[config.mk]
export PLATFORM = asap7
export DESIGN_NAME = icache_direct
export DESIGN_NICKNAME = d
export VERILOG_FILES = /design/src/rtl/cpu_types_pkg.sv /design/src/rtl/icache_frame_array.sv /design/src/rtl/icache_direct.sv
export SDC_FILE = /design/constraint.sdc
export NUM_CORES = 1
export LEC_CHECK = 0
export BUFFER_PORTS_ARGS = -buffer_cell BUFx2_ASAP7_75t_R
export CAP_MARGIN = 25
export CELL_PAD_IN_SITES_DETAIL_PLACEMENT = 0
export CELL_PAD_IN_SITES_GLOBAL_PLACEMENT = 1
export CORE_MARGIN = 1.5
export CORE_UTILIZATION = 30
export CORNER = WC
export CTS_BUF_LIST = BUFx2_ASAP7_75t_R
export CTS_CLUSTER_DIAMETER = 50
export DETAILED_ROUTE_END_ITERATION = 12
export PLACE_DENSITY = 0.58
export SLEW_MARGIN = 30
export SYNTH_ARGS = -nofsm -noshare
export SYNTH_HDL_FRONTEND = slang
export SYNTH_HIERARCHICAL = 1
export SYNTH_MINIMUM_KEEP_SIZE = 0
export SYNTH_SLANG_ARGS = --single-unit
[constraint.sdc]
# times in ps, capacitances in fF
create_clock -name CLK -period 1040 [get_ports CLK]
set_input_delay 156 -clock CLK [delete_from_list [all_inputs] [get_ports CLK]]
set_output_delay 156 -clock CLK [all_outputs]
set_load 2 [all_outputs]
[src/rtl/cpu_types_pkg.sv]
// Shared CPU types: instruction-cache address overlay, frame layout and FSM states.
package cpu_types_pkg;

  localparam int unsigned ICACHE_FRAMES = 16;
  localparam int unsigned ICACHE_IDX_W  = $clog2(ICACHE_FRAMES);
  localparam int unsigned ICACHE_TAG_W  = 32 - ICACHE_IDX_W - 2;

  typedef struct packed {
    logic [ICACHE_TAG_W-1:0] tag;
    logic [ICACHE_IDX_W-1:0] idx;
    logic [1:0]              bytoff;
  } icachef_t;

  typedef struct packed {
    logic                    valid;
    logic [ICACHE_TAG_W-1:0] tag;
    logic [31:0]             data;
  } icache_frame_t;

  typedef enum logic {
    IDLE  = 1'b0,
    FETCH = 1'b1
  } icache_state_t;

endpackage

[src/rtl/icache_frame_array.sv]
// Frame storage for the direct-mapped icache: one write port, one combinational read port.
module icache_frame_array
  import cpu_types_pkg::*;
#(
  parameter int unsigned FRAMES = ICACHE_FRAMES,
  parameter int unsigned IDX_W  = $clog2(FRAMES),
  parameter int unsigned TAG_W  = 32 - IDX_W - 2,
  parameter int unsigned WORD_W = 32
) (
  input  logic              CLK,
  input  logic              nRST,
  input  logic              WEN,
  input  logic [IDX_W-1:0]  windex,
  input  logic [TAG_W-1:0]  wtag,
  input  logic [WORD_W-1:0] wdata,
  input  logic [IDX_W-1:0]  rindex,
  output logic              rvalid,
  output logic [TAG_W-1:0]  rtag,
  output logic [WORD_W-1:0] rdata
);

  logic [FRAMES-1:0] valid;
  logic [TAG_W-1:0]  tags  [FRAMES];
  logic [WORD_W-1:0] datas [FRAMES];

  always_ff @(posedge CLK) begin
    if (!nRST) begin
      valid <= '0;
      for (int unsigned i = 0; i < FRAMES; i++) begin
        tags[i]  <= '0;
        datas[i] <= '0;
      end
    end else if (WEN) begin
      valid[windex] <= 1'b1;
      tags[windex]  <= wtag;
      datas[windex] <= wdata;
    end
  end

  always_comb begin
    rvalid = valid[rindex];
    rtag   = tags[rindex];
    rdata  = datas[rindex];
  end

endmodule

[src/rtl/icache_direct.sv]
// Direct-mapped one-word-per-block instruction cache with a two-state miss FSM.
// Optional hit/miss counters are built when ICACHE_STATS_EN is defined.
module icache_direct
  import cpu_types_pkg::*;
#(
  parameter int unsigned FRAMES = ICACHE_FRAMES,
  parameter int unsigned WORD_W = 32
) (
  input  logic              CLK,
  input  logic              nRST,
  input  logic              imemREN,
  input  logic [WORD_W-1:0] imemaddr,
  output logic              ihit,
  output logic [WORD_W-1:0] imemload,
  output logic              iREN,
  output logic [WORD_W-1:0] iaddr,
  input  logic [WORD_W-1:0] iload,
  input  logic              iwait
`ifdef ICACHE_STATS_EN
  ,
  output logic [31:0]       hit_count,
  output logic [31:0]       miss_count
`endif
);

  localparam int unsigned IDX_W = $clog2(FRAMES);
  localparam int unsigned TAG_W = WORD_W - IDX_W - 2;

  icache_state_t     state, next_state;
  logic [WORD_W-1:0] miss_addr;
  logic              miss_start;
  logic              hit;
  logic              wen;
  logic              fr_valid;
  logic [TAG_W-1:0]  fr_tag;

  logic [IDX_W-1:0]  req_idx;
  logic [TAG_W-1:0]  req_tag;

  assign req_idx = imemaddr[IDX_W+1:2];
  assign req_tag = imemaddr[WORD_W-1:IDX_W+2];

  icache_frame_array #(
    .FRAMES (FRAMES),
    .IDX_W  (IDX_W),
    .TAG_W  (TAG_W),
    .WORD_W (WORD_W)
  ) u_frames (
    .CLK    (CLK),
    .nRST   (nRST),
    .WEN    (wen),
    .windex (miss_addr[IDX_W+1:2]),
    .wtag   (miss_addr[WORD_W-1:IDX_W+2]),
    .wdata  (iload),
    .rindex (req_idx),
    .rvalid (fr_valid),
    .rtag   (fr_tag),
    .rdata  (imemload)
  );

  assign hit = imemREN && fr_valid && (fr_tag == req_tag);

  always_ff @(posedge CLK) begin
    if (!nRST) begin
      state     <= IDLE;
      miss_addr <= '0;
    end else begin
      state <= next_state;
      if (miss_start) miss_addr <= imemaddr;
    end
  end

  // The fill is never abandoned: once in FETCH only iwait decides when to leave.
  always_comb begin
    next_state = state;
    ihit       = 1'b0;
    iREN       = 1'b0;
    iaddr      = '0;
    wen        = 1'b0;
    miss_start = 1'b0;
    unique case (state)
      IDLE: begin
        ihit = hit;
        if (imemREN && !hit) begin
          miss_start = 1'b1;
          next_state = FETCH;
        end
      end
      FETCH: begin
        iREN  = 1'b1;
        iaddr = miss_addr;
        if (!iwait) begin
          wen        = 1'b1;
          next_state = IDLE;
        end
      end
      default: next_state = IDLE;
    endcase
  end

`ifdef ICACHE_STATS_EN
  always_ff @(posedge CLK) begin
    if (!nRST) begin
      hit_count  <= '0;
      miss_count <= '0;
    end else begin
      if (ihit && hit_count != '1)        hit_count  <= hit_count + 32'd1;
      if (miss_start && miss_count != '1) miss_count <= miss_count + 32'd1;
    end
  end
`endif

endmodule

Yosys cells after proc, flatten, opt, wreduce, memory -nomap -nowiden --
Memory sizes are Yosys's and may differ from the RTL's. Index checks and enable logic that the tools add are counted.
Word-level totals: bits of input ports 68, memories kept 2, logic and storage cells 41, memory bits (writable) 928, output and inout port bits 66, bits in registers 49
Memories:
- u_frames.datas | words 16, width 32, rd ports 1, clocked after Yosys merged registers in 0, write ports 16, RTL line icache_frame_array.sv:24 | logic [WORD_W-1:0] datas [FRAMES];
- u_frames.tags | words 16, width 26, rd ports 1, clocked after Yosys merged registers in 0, write ports 16, RTL line icache_frame_array.sv:23 | logic [TAG_W-1:0] tags [FRAMES];
Cells by class: muxes and demuxes 23, order comparisons 3, equal/unequal tests 1, reduce and logical (&&, ||, !) cells 7, bitwise gates (word level) 2
Operators with widths (number):
- $mux 32 | 2
- $reduce_or 32->1 | 1
- $eq 26x26->1 | 1
- $mux 26 | 1
- $reduce_or 26->1 | 1
- $or 16x16->16 | 1
- $mux 1 | 15
- $lt 4x5->1 const B | 2
- $mux 4 | 2
- $bmux 1 s4 | 1
- $demux 1 s4 | 1
- $ge 4x1->1 const B | 1
- $logic_and 1x1->1 | 4
- $pmux 1 s2 | 1
- $logic_not 1->1 | 1
- $not 1->1 | 1

Depth between registers and ports, before layout --
Gate-level depths: netlist (run 1).
word-level depth 8, mapped depth 16, mapped depth without buffers 10

By module --
The synthesis (run 1) kept the hierarchy.
By module, submodules not included:
- icache_frame_array | seq. area each 275.270 µm², area each 650.122 µm², cells an instance 5479, instances 1
- icache_direct | seq. area each 9.623 µm², area each 35.765 µm², cells an instance 255, instances 1

Least setup slack after synthesis (run 1) --
Ideal clock, no wire load.
kind input to output, start point input port imemaddr[3], end point output port ihit, arrival time 720.6 ps, path buffers 7, data required time 884.0 ps, stages on the path 15, setup slack 163.4 ps, cell sequence BUFx6f BUFx6f BUFx3 BUFx2 OA211x2 OA33x2 AND2x2 INVx1 OA222x2 AND3x1 AND4x1 BUFx6f BUFx12f BUFx12f AND3x1
Between the ends: elaborated cells on any way between the ends 7, classes of those cells eq/ne: 1; mux: 3; reduce/logical: 2; memory: 1
RTL lines:
- start, declared | RTL line icache_direct.sv:12 | input logic [WORD_W-1:0] imemaddr,
- $mem_v2 16x26
- named net fr_tag[9] | RTL line icache_direct.sv:35 | logic [TAG_W-1:0] fr_tag;
- $eq 26x26->1 | RTL line icache_direct.sv:61 | assign hit = imemREN && fr_valid && (fr_tag == req_tag);
- $logic_and 1x1->1 | RTL line icache_direct.sv:61
- $mux 1 | RTL line icache_direct.sv:81 | unique case (state)
- end, declared | RTL line icache_direct.sv:13 | output logic ihit,
The timed path passes the listed nets, and every way through them passes these cells. The select of a mux whose other input is x is not followed.

Final worst setup path (run 1) --
Ends and elaborated chain as after synthesis.

==> parameters.txt, run 1 <==
Parameter                              Value

Floorplan
  Starting utilization of the core area ... 30.2%
  Vertical die dimension ... 50.8 um
  Ports ... 134
  Floorplan die width ... 50.8 um
  Standard cell core area ... 0.00227 mm^2
  Die Footprint ... 0.00258 mm^2
  Num rows ... 176

GRT
  Via count of the first global-routing pass ... 45,602
  Total routing usage reported by global routing ... 9.87%
  Global-route wire length before repair ... 30.8 mm
  Total global routing overflow ... 0
  Maximum number of pins on one net before global-route repair ... 103

Detailed routing
  Remaining number of nets flagged by the antenna check after routing ... 0
  Length of routed M3 wiring ... 10.4 mm
  Wire length per cell ... 3.44 um
  M2 Wirelength ... 9.38 mm
  WL final ... 22.4 mm
  Violation count after the first detailed-routing iteration ... 1,678
  Via total after detailed routing ... 54,340
  First-pass DRT Iterations ... 5
  DRC violation count after routing ... 0
  Wire length on M4 ... 2.22 mm
  Via-per-instance ratio ... 8.35

Clock network
  Clock buffer count from CTS ... 185
  Root Buffer ... BUFx2_ASAP7_75t_R
  Number of buffers between clock root and the deepest sink ... 3
  Clock latency of the later-clocked register in the worst-skew pair ... 251 ps
  Clock tree from TritonCTS ... done
  CTS resizes ... 0
  Number of sinks on the clock net ... 977
  CTS clk-pin slew, worst paths ... 41 ps
  H-tree lvl count ... 4

Synthesis
  Number of nets produced by synthesis ... 5,802
  Yosys warning count ... 33
  Adder-Cell Fraction of Synth Area ... 0%
  Average size of a mapped cell ... 0.120 um^2
  Largest family of logic cells by synthesized area ... compound AO/OA/AOI/OAI gates
  Area fraction in compound gates after synthesis ... 25.7%
  Unique cell type count in the Yosys netlist ... 37
  Post-synthesis instance total ... 5,734
  Synthesized-area fraction occupied by and/or/nand/nor cells ... 19.2%
  XOR/XNOR Fraction of Synth Area ... 0.210%
  Netlist Area Pre-Place ... 686 um^2
  Register area share after synthesis ... 41.5%
  Synth Register Bits ... 977

Timing
  Final sum of negative setup slack ... 0 ps
  Least-Margin Pin Slew ... 238 ps
  Number of setup violations in the final report ... 0
  Remaining max-slew budget at the tightest pin ... 25.8%
  RSZ-0062 raised after global routing ... no
  Portion of the clock cycle consumed by the worst path in the final layout ... 94.5%
  Final slew viol count ... 0
  Final number of hold-violating endpoints ... 0
  Clock skew after layout ... 30.8 ps
  Achievable frequency ... 1020 MHz
  Min Clock Period, post-route ... 983 ps

Worst setup path
  Depth of the worst register-to-register path ... 9
  Termination of the worst setup path ... ihit
  Library cell contributing the largest single delay on the critical path ... BUFx6f_ASAP7_75t_R
  R2r endpoint ... u_frames/datas[12][25]$_SDFFCE_PN0P_
  Cell-by-cell listing of the critical path ... BUFx2 -> BUFx8 -> BUFx6f -> BUFx2 -> NAND2x1 -> OA211x2 -> OA33x2 -> AND2x2 -> AOI22x1 -> AND4x1 -> AND4x1 -> AND3x1 -> BUFx2
  Reg-to-reg critical path startpoint ... state$_SDFF_PN0_
  Worst setup path startpoint ... imemaddr[3]
  Signal arrival time at the worst endpoint ... 827 ps
  Longest individual stage delay on the worst path ... 76 ps
  CP required ... 884 ps
  Worst path most repeated cell ... BUFx2_ASAP7_75t_R
  Category of the critical setup timing path ... in -> out
  Worst-path maximum fanout ... 46
  Reg2Reg Setup Slack ... 248 ps
  Startpoint type of the worst setup path ... input pin
  Critical path capture point type ... primary output

Job
  Maximum Capacitance Violations ... 0

Hold path
  Min-Delay Startpoint ... imemaddr[10]
  Path class of the lowest-slack min-delay path ... in -> reg

Place
  Port buffer count ... 133
  Placer congestion estimate ... 0.551
  Half-perimeter wire length after detailed placement ... 12.4 mm
  Dpl cell area ... 684 um^2

Cells and area
  Leading cell type in the layout, fill and taps excluded ... INVx1_ASAP7_75t_R
  Post-layout instance area ... 733 um^2
  Number of antenna repair diodes ... 0
  Top library cells by usage in the layout, fill and taps aside ... 985 x INVx1_ASAP7_75t_R, 976 x DFFHQNx1_ASAP7_75t_R, 923 x AO21x1_ASAP7_75t_R
  Layout Area Growth over Synthesis ... 6.84%
  Fraction of final layout cells sized beyond drive strength 1 ... 28.1%
  Number of nets at the end of the flow ... 6,011

Status
  Run status ... completed

Pwr
  Power Total ... 1640 uW
  Maximum ir drop on the vdd rail ... 663 uV
  Pwr/cell area ... 2230 mW/mm^2
  Leakage power summed over all cells ... 9.52 uW
-- Yosys cell counts --
| cell type | n | area, um^2 |
|---|---|---|
| INVx5_ASAP7_75t_R | 1 | 0.102 |
| INVx2_ASAP7_75t_R | 5 | 0.292 |
| AO21x1_ASAP7_75t_R | 923 | 80.7 |
| OA33x2_ASAP7_75t_R | 118 | 17.2 |
| DFFHQNx1_ASAP7_75t_R | 977 | 285 |
| OR5x1_ASAP7_75t_R | 3 | 0.350 |
| AOI211x1_ASAP7_75t_R | 39 | 6.82 |
| AND3x1_ASAP7_75t_R | 879 | 76.9 |
| AO211x2_ASAP7_75t_R | 12 | 2.80 |
| BUFx2_ASAP7_75t_R | 427 | 31.1 |
| OR4x1_ASAP7_75t_R | 7 | 0.714 |
| AOI22x1_ASAP7_75t_R | 9 | 1.31 |
| NAND3x2_ASAP7_75t_R | 1 | 0.292 |
| AND3x2_ASAP7_75t_R | 1 | 0.102 |
| XNOR2x2_ASAP7_75t_R | 9 | 1.44 |
| NOR2x2_ASAP7_75t_R | 1 | 0.146 |
| BUFx6f_ASAP7_75t_R | 44 | 6.42 |
| INVx1_ASAP7_75t_R | 988 | 43.2 |
| OA21x2_ASAP7_75t_R | 1 | 0.102 |
| OR3x1_ASAP7_75t_R | 5 | 0.437 |
| NAND2x2_ASAP7_75t_R | 2 | 0.292 |
| NAND2x1_ASAP7_75t_R | 481 | 42.1 |
| BUFx12f_ASAP7_75t_R | 5 | 1.31 |
| OR2x2_ASAP7_75t_R | 2 | 0.175 |
| AND4x1_ASAP7_75t_R | 8 | 0.816 |
| AO21x2_ASAP7_75t_R | 15 | 1.53 |
| OA222x2_ASAP7_75t_R | 1 | 0.175 |
| NOR2x1_ASAP7_75t_R | 40 | 3.50 |
| BUFx3_ASAP7_75t_R | 99 | 8.66 |
| OA211x2_ASAP7_75t_R | 543 | 63.3 |
| AND4x2_ASAP7_75t_R | 2 | 0.233 |
| OA22x2_ASAP7_75t_R | 6 | 0.875 |
| OR2x6_ASAP7_75t_R | 1 | 0.175 |
| OAI21x1_ASAP7_75t_R | 8 | 0.933 |
| BUFx4f_ASAP7_75t_R | 5 | 0.583 |
| AND2x2_ASAP7_75t_R | 65 | 5.69 |
| AOI21x1_ASAP7_75t_R | 1 | 0.117 |
-- per-stage QoR --
step / worst slack [ps] / utilization, % / instances / hold slack, ps
2_1_floorplan: 163 / - / 5734 / 78.0
3_3_place_gp: 82.4 / 29.7 / 5865 / 79.9
3_5_place_dp: 76.9 / 30.1 / 5922 / 80.4
4_1_cts: 66.7 / 31.8 / 6441 / 0.000389
5_1_grt: 27.9 / 32.3 / 6507 / 0.960
6_report: 57.0 / 32.3 / 6507 / 49.1
-- worst min path at each step --
| stage | end | slack (ps) | depth (start not counted) |
|---|---|---|---|
| 3_5_place_dp | u_frames/valid[7]$_SDFFE_PN0P_ | 80 | 1 |
| 2_1_floorplan | u_frames/valid[10]$_SDFFE_PN0P_ | 78 | 1 |
| 5_1_grt | u_frames/datas[2][26]$_SDFFCE_PN0P_ | 1 | 5 |
| 6_report | miss_addr[10]$_SDFFE_PN0P_ | 49 | 7 |
| 4_1_cts | u_frames/datas[5][12]$_SDFFCE_PN0P_ | 0.0004 | 4 |
| 3_3_place_gp | u_frames/valid[10]$_SDFFE_PN0P_ | 80 | 1 |
-- metal layers --
| layer | part of all wire [%] | vias to the layer above | track usage (%) |
|---|---|---|---|
| M3 | 46 | 3481 | 19.2 |
| M4 | 9.9 | 398 | 2.80 |
| M7 | 0.013 | - | 0 |
| M1 | - | 19738 | - |
| M2 | 42 | 30713 | 24.6 |
| M5 | 1.7 | 8 | 1.50 |
| M6 | 0.0089 | 2 | 0 |
-- timing repair --
item                                   in CTS  in global routing
hold buffers                              209                 30
setup endpoints to repair                   0                  0
endpoints found under the hold margin     582                290
setup buffers                               0                  0
-- cell families after synthesis --
kind of cell,Yosys count
AO/OA/AOI/OAI,1676
buffers and inverters,1574
AND/OR/NAND/NOR,1498
flip-flops,977
XOR/XNOR,9
-- cell type report --
type / instances / area [um^2]
clock buffers: 267 / 19.5
clock inverters: 43 / 2.92
fillers: 10718 / 1540
inverters: 994 / 43.7
multi-input cells: 3183 / 309
flip-flops and latches: 977 / 285
well taps: 441 / 12.9
repair buffers: 602 / 59.7
-- sequential cells by signal, indices dropped and copies added (netlist names) --
name	count
u_frames/tags	416
u_frames/valid	16
miss_addr	32
u_frames/datas	512
state	1
-- critical path, delay by kind of cell --
kind / cells / cell delay, ps
AO/OA/AOI/OAI: 3 / 136
AND/OR/NAND/NOR: 5 / 228
buffers and inverters: 5 / 258
-- power by group --
| part | internal (uW) | switching (uW) |
|---|---|---|
| Clock | 210 | 343 |
| Combinational | 79.8 | 108 |
| Sequential | 879 | 5.35 |
| Total | 1170 | 457 |
Power figures use the tool's default switching activity.
==> run 2: changes to the inputs <==
==> constraint.sdc (replaced) <==
# times in ps, capacitances in fF
create_clock -name CLK -period 1040 [get_ports CLK]
set_input_delay 104 -clock CLK [delete_from_list [all_inputs] [get_ports CLK]]
set_output_delay 104 -clock CLK [all_outputs]
set_load 2 [all_outputs]
==> parameters.txt, run 2 (synthesized netlist as in run 1, its figures left out) <==
Parameter                              Value

Place
  Post-Place Setup Slack ... 135 ps (+57.9 ps)
  Placer congestion estimate ... 0.551 (-0.11%)
  Port buffer count ... 133 (unchanged)
  Half-perimeter wire length after detailed placement ... 11.3 mm (-8.8%)

Detailed routing
  Remaining number of nets flagged by the antenna check after routing ... 0 (unchanged)
  Violation count after the first detailed-routing iteration ... 1,984 (+18%)
  WL final ... 22.0 mm (-2.0%)
  Via total after detailed routing ... 54,306 (-0.063%)
  Via-per-instance ratio ... 8.22 (-1.5%)
  Wire length per cell ... 3.32 um (-3.4%)
  DRC violation count after routing ... 0 (unchanged)
  First-pass DRT Iterations ... 5 (unchanged)

Pwr
  Pwr/cell area ... 2220 mW/mm^2 (-0.51%)
  Part of the total power dissipated in the clock network ... 33.8% (about the same)
  Leakage power summed over all cells ... 9.58 uW (+0.61%)
  Sw Ratio ... 27.8% (-0.18 points)
  Power Internal ... 1170 uW (+0.41%)
  Maximum ir drop on the vdd rail ... 822 uV (+24%)
  Combinational Power Share ... 12.0% (about the same)
  Share of total power in sequential cells ... 54.1% (about the same)
  Switching power ... 455 uW (-0.46%)
  Power Total ... 1640 uW (+0.17%)

Worst setup path
  Startpoint type of the worst setup path ... input pin
  Signal arrival time at the worst endpoint ... 872 ps (+45 ps)
  Critical path capture point type ... primary output
  Cell-by-cell listing of the critical path ... BUFx2 -> BUFx2 -> BUFx8 -> BUFx6f -> BUFx5 -> BUFx3 -> BUFx12f -> BUFx10 -> NAND2x1 -> OA211x2 -> OA33x2 -> AND2x2 -> BUFx2
  Worst path most repeated cell ... BUFx2_ASAP7_75t_R
  CP required ... 936 ps (+52 ps)
  Library cell contributing the largest single delay on the critical path ... BUFx5_ASAP7_75t_R
  Category of the critical setup timing path ... in -> out
  Longest individual stage delay on the worst path ... 123 ps (+46 ps)
  Worst-path maximum fanout ... 65 (+41%)

Timing
  Achievable frequency ... 1020 MHz (+0.72%)
  Final sum of negative setup slack ... 0 ps (unchanged)
  Final number of hold-violating endpoints ... 0 (unchanged)
  RSZ-0062 raised after global routing ... no
  Remaining max-slew budget at the tightest pin ... 30.1% (+4.3 points)
  Min Clock Period, post-route ... 976 ps (-7.01 ps)
  Portion of the clock cycle consumed by the worst path in the final layout ... 93.8% (-0.67 points)
  Worst Slack Setup Final ... 64.0 ps (+7.01 ps)
  Least-Margin Pin Slew ... 224 ps (-13.7 ps)
  Number of setup violations in the final report ... 0 (unchanged)
  Final slew viol count ... 0 (unchanged)
  Clock skew after layout ... 27.9 ps (-2.87 ps)

Cells and area
  Layout Area Growth over Synthesis ... 7.56%
  Top library cells by usage in the layout, fill and taps aside ... 985 x INVx1_ASAP7_75t_R, 976 x DFFHQNx1_ASAP7_75t_R, 923 x AO21x1_ASAP7_75t_R
  Number of nets at the end of the flow ... 6,100 (+1.5%)
  Registers with the most flip-flops ... u_frames/datas (512), u_frames/tags (416), miss_addr (32)
  Post-layout utilization of the core ... 32.5% (+0.22 points)
  Leading cell type in the layout, fill and taps excluded ... INVx1_ASAP7_75t_R
  Number of antenna repair diodes ... 0 (unchanged)
  Max FFs per register ... 512 (unchanged)
  Filler Cells Inserted ... 10,772 (+0.50%)
  Biggest register ... u_frames/datas
  Fraction of final layout cells sized beyond drive strength 1 ... 29.2% (+1.1 points)

Floorplan
  Die Footprint ... 0.00258 mm^2 (unchanged)
  Vertical die dimension ... 50.8 um (unchanged)
  Standard cell core area ... 0.00227 mm^2 (unchanged)
  Num rows ... 176 (unchanged)
  Ports ... 134 (unchanged)
  Starting utilization of the core area ... 30.2% (unchanged)
  Floorplan die width ... 50.8 um (unchanged)

GRT
  Via count of the first global-routing pass ... 45,714 (+0.25%)
  Maximum number of pins on one net before global-route repair ... 104 (+0.97%)
  Total global routing overflow ... 0 (unchanged)
  Total routing usage reported by global routing ... 9.74% (-0.13 points)
  Global-route wire length before repair ... 30.5 mm (-0.81%)

Clock network
  Number of buffers between clock root and the deepest sink ... 3 (unchanged)
  Number of sinks on the clock net ... 977 (unchanged)
  Clock buffer count from CTS ... 183 (-1.1%)
  Post-CTS setup buffer count ... 0 (unchanged)
  H-tree lvl count ... 4 (unchanged)
  CTS clk-pin slew, worst paths ... 40 ps (about the same)
  Clock tree from TritonCTS ... done
  Clock latency of the later-clocked register in the worst-skew pair ... 245 ps (-7 ps)
  Cts hold-fix bufs ... 342 (+64%)
  Root Buffer ... BUFx2_ASAP7_75t_R

Hold path
  Path class of the lowest-slack min-delay path ... in -> reg

Status
  Run status ... completed

Job
  Maximum Capacitance Violations ... 0 (unchanged)
[run 2: cell type report]
cell class	instances	area (um^2)	area share [%]
clock buffers	272	19.8	2.69
clock inverters	45	2.86	0.387
inverters	994	43.7	5.92
multi-input cells	3183	309	41.9
flip-flops and latches	977	285	38.6
well taps	441	12.9	1.74
repair buffers	693	64.3	8.72
[run 2: worst paths after layout]
path / to / slack [ps] / start / cells after the start
hold / removal: miss_addr[1]$_SDFFE_PN0P_ / 46 / imemaddr[1] / 9
setup reg to reg: miss_addr[14]$_SDFFE_PN0P_ / 232 / u_frames/tags[14][9]$_SDFFCE_PN0P_ / 15
hold reg to reg: u_frames/valid[7]$_SDFFE_PN0P_ / 80 / u_frames/valid[7]$_SDFFE_PN0P_ / 1
setup / recovery: imemload[14] / 64 / imemaddr[3] / 13
[run 2: metal layers]
layer / GRT usage (%) / wire length [um]
M4: 2.30 / 1930
M7: 0 / 1
M6: 0 / 1
M2: 24.6 / 9350
M3: 19.0 / 10300
M5: 1.54 / 414
[run 2: critical path: cells and delay by family]
kind / cells / cell delay, ps
AO/OA/AOI/OAI: 2 / 116
AND/OR/NAND/NOR: 2 / 52
buffers and inverters: 9 / 519
[run 2: per-stage QoR]
| step | cells | area (um^2) | hold WS [ps] |
|---|---|---|---|
| after detailed placement | 5869 | 677 | 80.5 |
| after global routing | 6605 | 738 | 0.118 |
| after global placement | 5844 | 673 | 79.6 |
| after CTS | 6528 | 724 | 0.408 |
| final | 6605 | 738 | 45.9 |
| after floorplan | 5734 | 686 | 78.0 |
[run 2: power by group through the flow]
stage                     Sequential, uW  Combinational [uW]  Clock (uW)
after global placement               924                 172           0
after floorplan                      921                 142           0
final                                887                 197         554
after global routing                 886                 206         599
after CTS                            887                 191         561
after detailed placement             923                 173           0
==> run 3: changes to the inputs <==
--- a/config.mk
+++ b/config.mk
@@ -15,7 +15,7 @@
 export CTS_BUF_LIST = BUFx2_ASAP7_75t_R
 export CTS_CLUSTER_DIAMETER = 50
 export DETAILED_ROUTE_END_ITERATION = 12
-export PLACE_DENSITY = 0.58
+export PLACE_DENSITY = 0.6
 export SLEW_MARGIN = 30
 export SYNTH_ARGS = -nofsm -noshare
 export SYNTH_HDL_FRONTEND = slang
==> constraint.sdc (replaced) <==
# times in ps, capacitances in fF
create_clock -name CLK -period 820 [get_ports CLK]
set_input_delay 82 -clock CLK [delete_from_list [all_inputs] [get_ports CLK]]
set_output_delay 82 -clock CLK [all_outputs]
set_load 2 [all_outputs]
==> parameters.txt, run 3 (synthesized netlist as in run 1, its figures left out) <==
Parameter                              Value

Status
  Run status ... complete, but fails checks
  Failing checks ... setup timing

Cells and area
  Layout Area Growth over Synthesis ... 8.87%
  Number of antenna repair diodes ... 0 (unchanged)
  Top library cells by usage in the layout, fill and taps aside ... 980 x INVx1_ASAP7_75t_R, 976 x DFFHQNx1_ASAP7_75t_R, 923 x AO21x1_ASAP7_75t_R
  Number of nets at the end of the flow ... 6,206 (+1.7%)
  Max FFs per register ... 512 (unchanged)
  Fraction of final layout cells sized beyond drive strength 1 ... 30.6% (+1.4 points)
  Leading cell type in the layout, fill and taps excluded ... INVx1_ASAP7_75t_R
  Post-layout instance area ... 747 um^2 (+1.2%)
  Biggest register ... u_frames/datas
  Registers with the most flip-flops ... u_frames/datas (512), u_frames/tags (416), miss_addr (32)

Detailed routing
  First-pass DRT Iterations ... 6 (+1)
  Remaining number of nets flagged by the antenna check after routing ... 0 (unchanged)
  Wire length per cell ... 3.22 um (-3.0%)
  DRC violation count after routing ... 0 (unchanged)
  WL final ... 21.7 mm (-1.4%)
  Violation count after the first detailed-routing iteration ... 1,729 (-13%)
  Via-per-instance ratio ... 8.19 (-0.33%)
  Via total after detailed routing ... 55,061 (+1.4%)

Place
  Dpl cell area ... 681 um^2 (+0.64%)
  Half-perimeter wire length after detailed placement ... 11.8 mm (+5.1%)
  Placer congestion estimate ... 0.557 (+1.2%)
  Port buffer count ... 133 (unchanged)

Timing
  Portion of the clock cycle consumed by the worst path in the final layout ... 102%
  Final number of hold-violating endpoints ... 0 (unchanged)
  Number of setup violations in the final report ... 1 (+1)
  Achievable frequency ... 1200 MHz
  Min Clock Period, post-route ... 834 ps
  Final slew viol count ... 0 (unchanged)
  Clock skew after layout ... 31.2 ps (+3.34 ps)
  RSZ-0062 raised after global routing ... yes
  Hold WS ... 43.2 ps (-2.76 ps)
  Worst Slack Setup Final ... -13.8 ps (-77.8 ps)
  Least-Margin Pin Slew ... 226 ps (+1.78 ps)
  Remaining max-slew budget at the tightest pin ... 29.5% (-0.55 points)

Hold path
  WHS Endpoint ... miss_addr[1]$_SDFFE_PN0P_
  Min-Delay Startpoint ... imemaddr[1]
  Path class of the lowest-slack min-delay path ... in -> reg
  Worst hold path cell count ... 10 (+1)

Worst setup path
  Reg2Reg Setup Slack ... 52 ps (-180 ps)
  CP required ... 738 ps (-198 ps)
  R2r endpoint ... miss_addr[8]$_SDFFE_PN0P_
  Reg-to-reg critical path startpoint ... u_frames/tags[6][23]$_SDFFCE_PN0P_
  Critical path capture point type ... primary output
  Signal arrival time at the worst endpoint ... 752 ps (-120 ps)
  Startpoint type of the worst setup path ... register
  Worst-path maximum fanout ... 2 (-97%)
  Category of the critical setup timing path ... reg -> out
  Depth of the worst register-to-register path ... 17 (+2)

Floorplan
  Die Footprint ... 0.00258 mm^2 (unchanged)
  Standard cell core area ... 0.00227 mm^2 (unchanged)
  Floorplan die width ... 50.8 um (unchanged)
  Ports ... 134 (unchanged)
  Starting utilization of the core area ... 30.2% (unchanged)
  Vertical die dimension ... 50.8 um (unchanged)
  Num rows ... 176 (unchanged)

Clock network
  Number of buffers between clock root and the deepest sink ... 3 (unchanged)
  Clock buffer count from CTS ... 184 (+0.55%)
  CTS clk-pin slew, worst paths ... 44 ps (+4 ps)
  Root Buffer ... BUFx2_ASAP7_75t_R
  Clock tree from TritonCTS ... done
  Number of sinks on the clock net ... 977 (unchanged)
  Clock latency of the later-clocked register in the worst-skew pair ... 248 ps (+3 ps)
  H-tree lvl count ... 4 (unchanged)

GRT
  Maximum number of pins on one net before global-route repair ... 107 (+2.9%)
  Total global routing overflow ... 0 (unchanged)
  Total routing usage reported by global routing ... 9.57% (-0.16 points)
  Global-route wire length before repair ... 30.3 mm (-0.85%)
  Via count of the first global-routing pass ... 46,571 (+1.9%)

Job
  Maximum Capacitance Violations ... 0 (unchanged)

Pwr
  Maximum ir drop on the vdd rail ... 904 uV (+10%)
  Pwr/cell area ... 2800 mW/mm^2 (+26%)
  Leakage power summed over all cells ... 9.71 uW (+1.3%)
## run 3: power breakdown
part	total (uW)	switching [uW]	leakage (uW)	internal, uW
Sequential	1120	6.38	2.46	1110
Clock	714	436	0.302	278
Combinational	255	139	6.95	109
Total	2090	581	9.71	1500
## run 3: metrics by stage
| stage | TNS, ps | utilization, % | total power [uW] | std cells | setup slack (ps) |
|---|---|---|---|---|---|
| 2_1_floorplan | 0 | - | 1350 | 5734 | 91.4 |
| 3_3_place_gp | 0 | 29.8 | 1390 | 5889 | 4.28 |
| 3_5_place_dp | 0 | 30.0 | 1390 | 5914 | 3.22 |
| 4_1_cts | -40.0 | 32.3 | 2090 | 6632 | -40.0 |
| 5_1_grt | -75.2 | 32.9 | 2160 | 6719 | -75.2 |
| 6_report | -13.8 | 32.9 | 2090 | 6719 | -13.8 |
## run 3: repair_timing
action | in CTS | in global routing
hold buffers | 387 | 45
endpoints found under the setup margin | 1 | 7
setup buffers | 5 | 4
endpoints found under the hold margin | 633 | 335
pin swaps | 6 | 0
cloned | 0 | 0
## run 3: cell type report
cell class | count | area (um^2)
fill | 10749 | 1520
multi-input combinational | 3183 | 310
sequential | 977 | 285
timing repair buffer | 798 | 72.3
inverter | 994 | 43.8
clock buffer | 282 | 20.6
tap | 441 | 12.9
clock inverter | 44 | 2.78
## run 3: worst max path at each step
stage,from,to,slack (ps),cells past startpoint
floorplan,imemaddr[3],ihit,91,15
finish,u_frames/tags[7][10]$_SDFFCE_PN0P_,ihit,-14,10
global placement,imemaddr[2],miss_addr[22]$_SDFFE_PN0P_,4,13
global route,u_frames/tags[15][9]$_SDFFCE_PN0P_,ihit,-75,10
CTS,u_frames/tags[15][9]$_SDFFCE_PN0P_,ihit,-40,10
detailed placement,imemaddr[2],miss_addr[30]$_SDFFE_PN0P_,3,13
## run 3: critical path: stages, from the launching register on
cell and delay (ps):
DFFHQNx1_ASAP7_75t_R 94, NAND2x1_ASAP7_75t_R 18, OA211x2_ASAP7_75t_R 57, OA33x2_ASAP7_75t_R 60, AND2x2_ASAP7_75t_R 40, INVx2_ASAP7_75t_R 18, OA211x2_ASAP7_75t_R 39, AND4x1_ASAP7_75t_R 57
AND3x4_ASAP7_75t_R 47, AND3x1_ASAP7_75t_R 42, BUFx3_ASAP7_75t_R 34
## run 3: routing by layer
layer / global-route usage, % / vias to the layer above / routed length [um]
M7: 0 / - / 0
M6: 0 / 0 / 3
M5: 1.36 / 2 / 354
M4: 2.74 / 366 / 2180
M3: 18.4 / 3509 / 10000
M2: 24.2 / 31040 / 9110
M1: - / 20144 / -
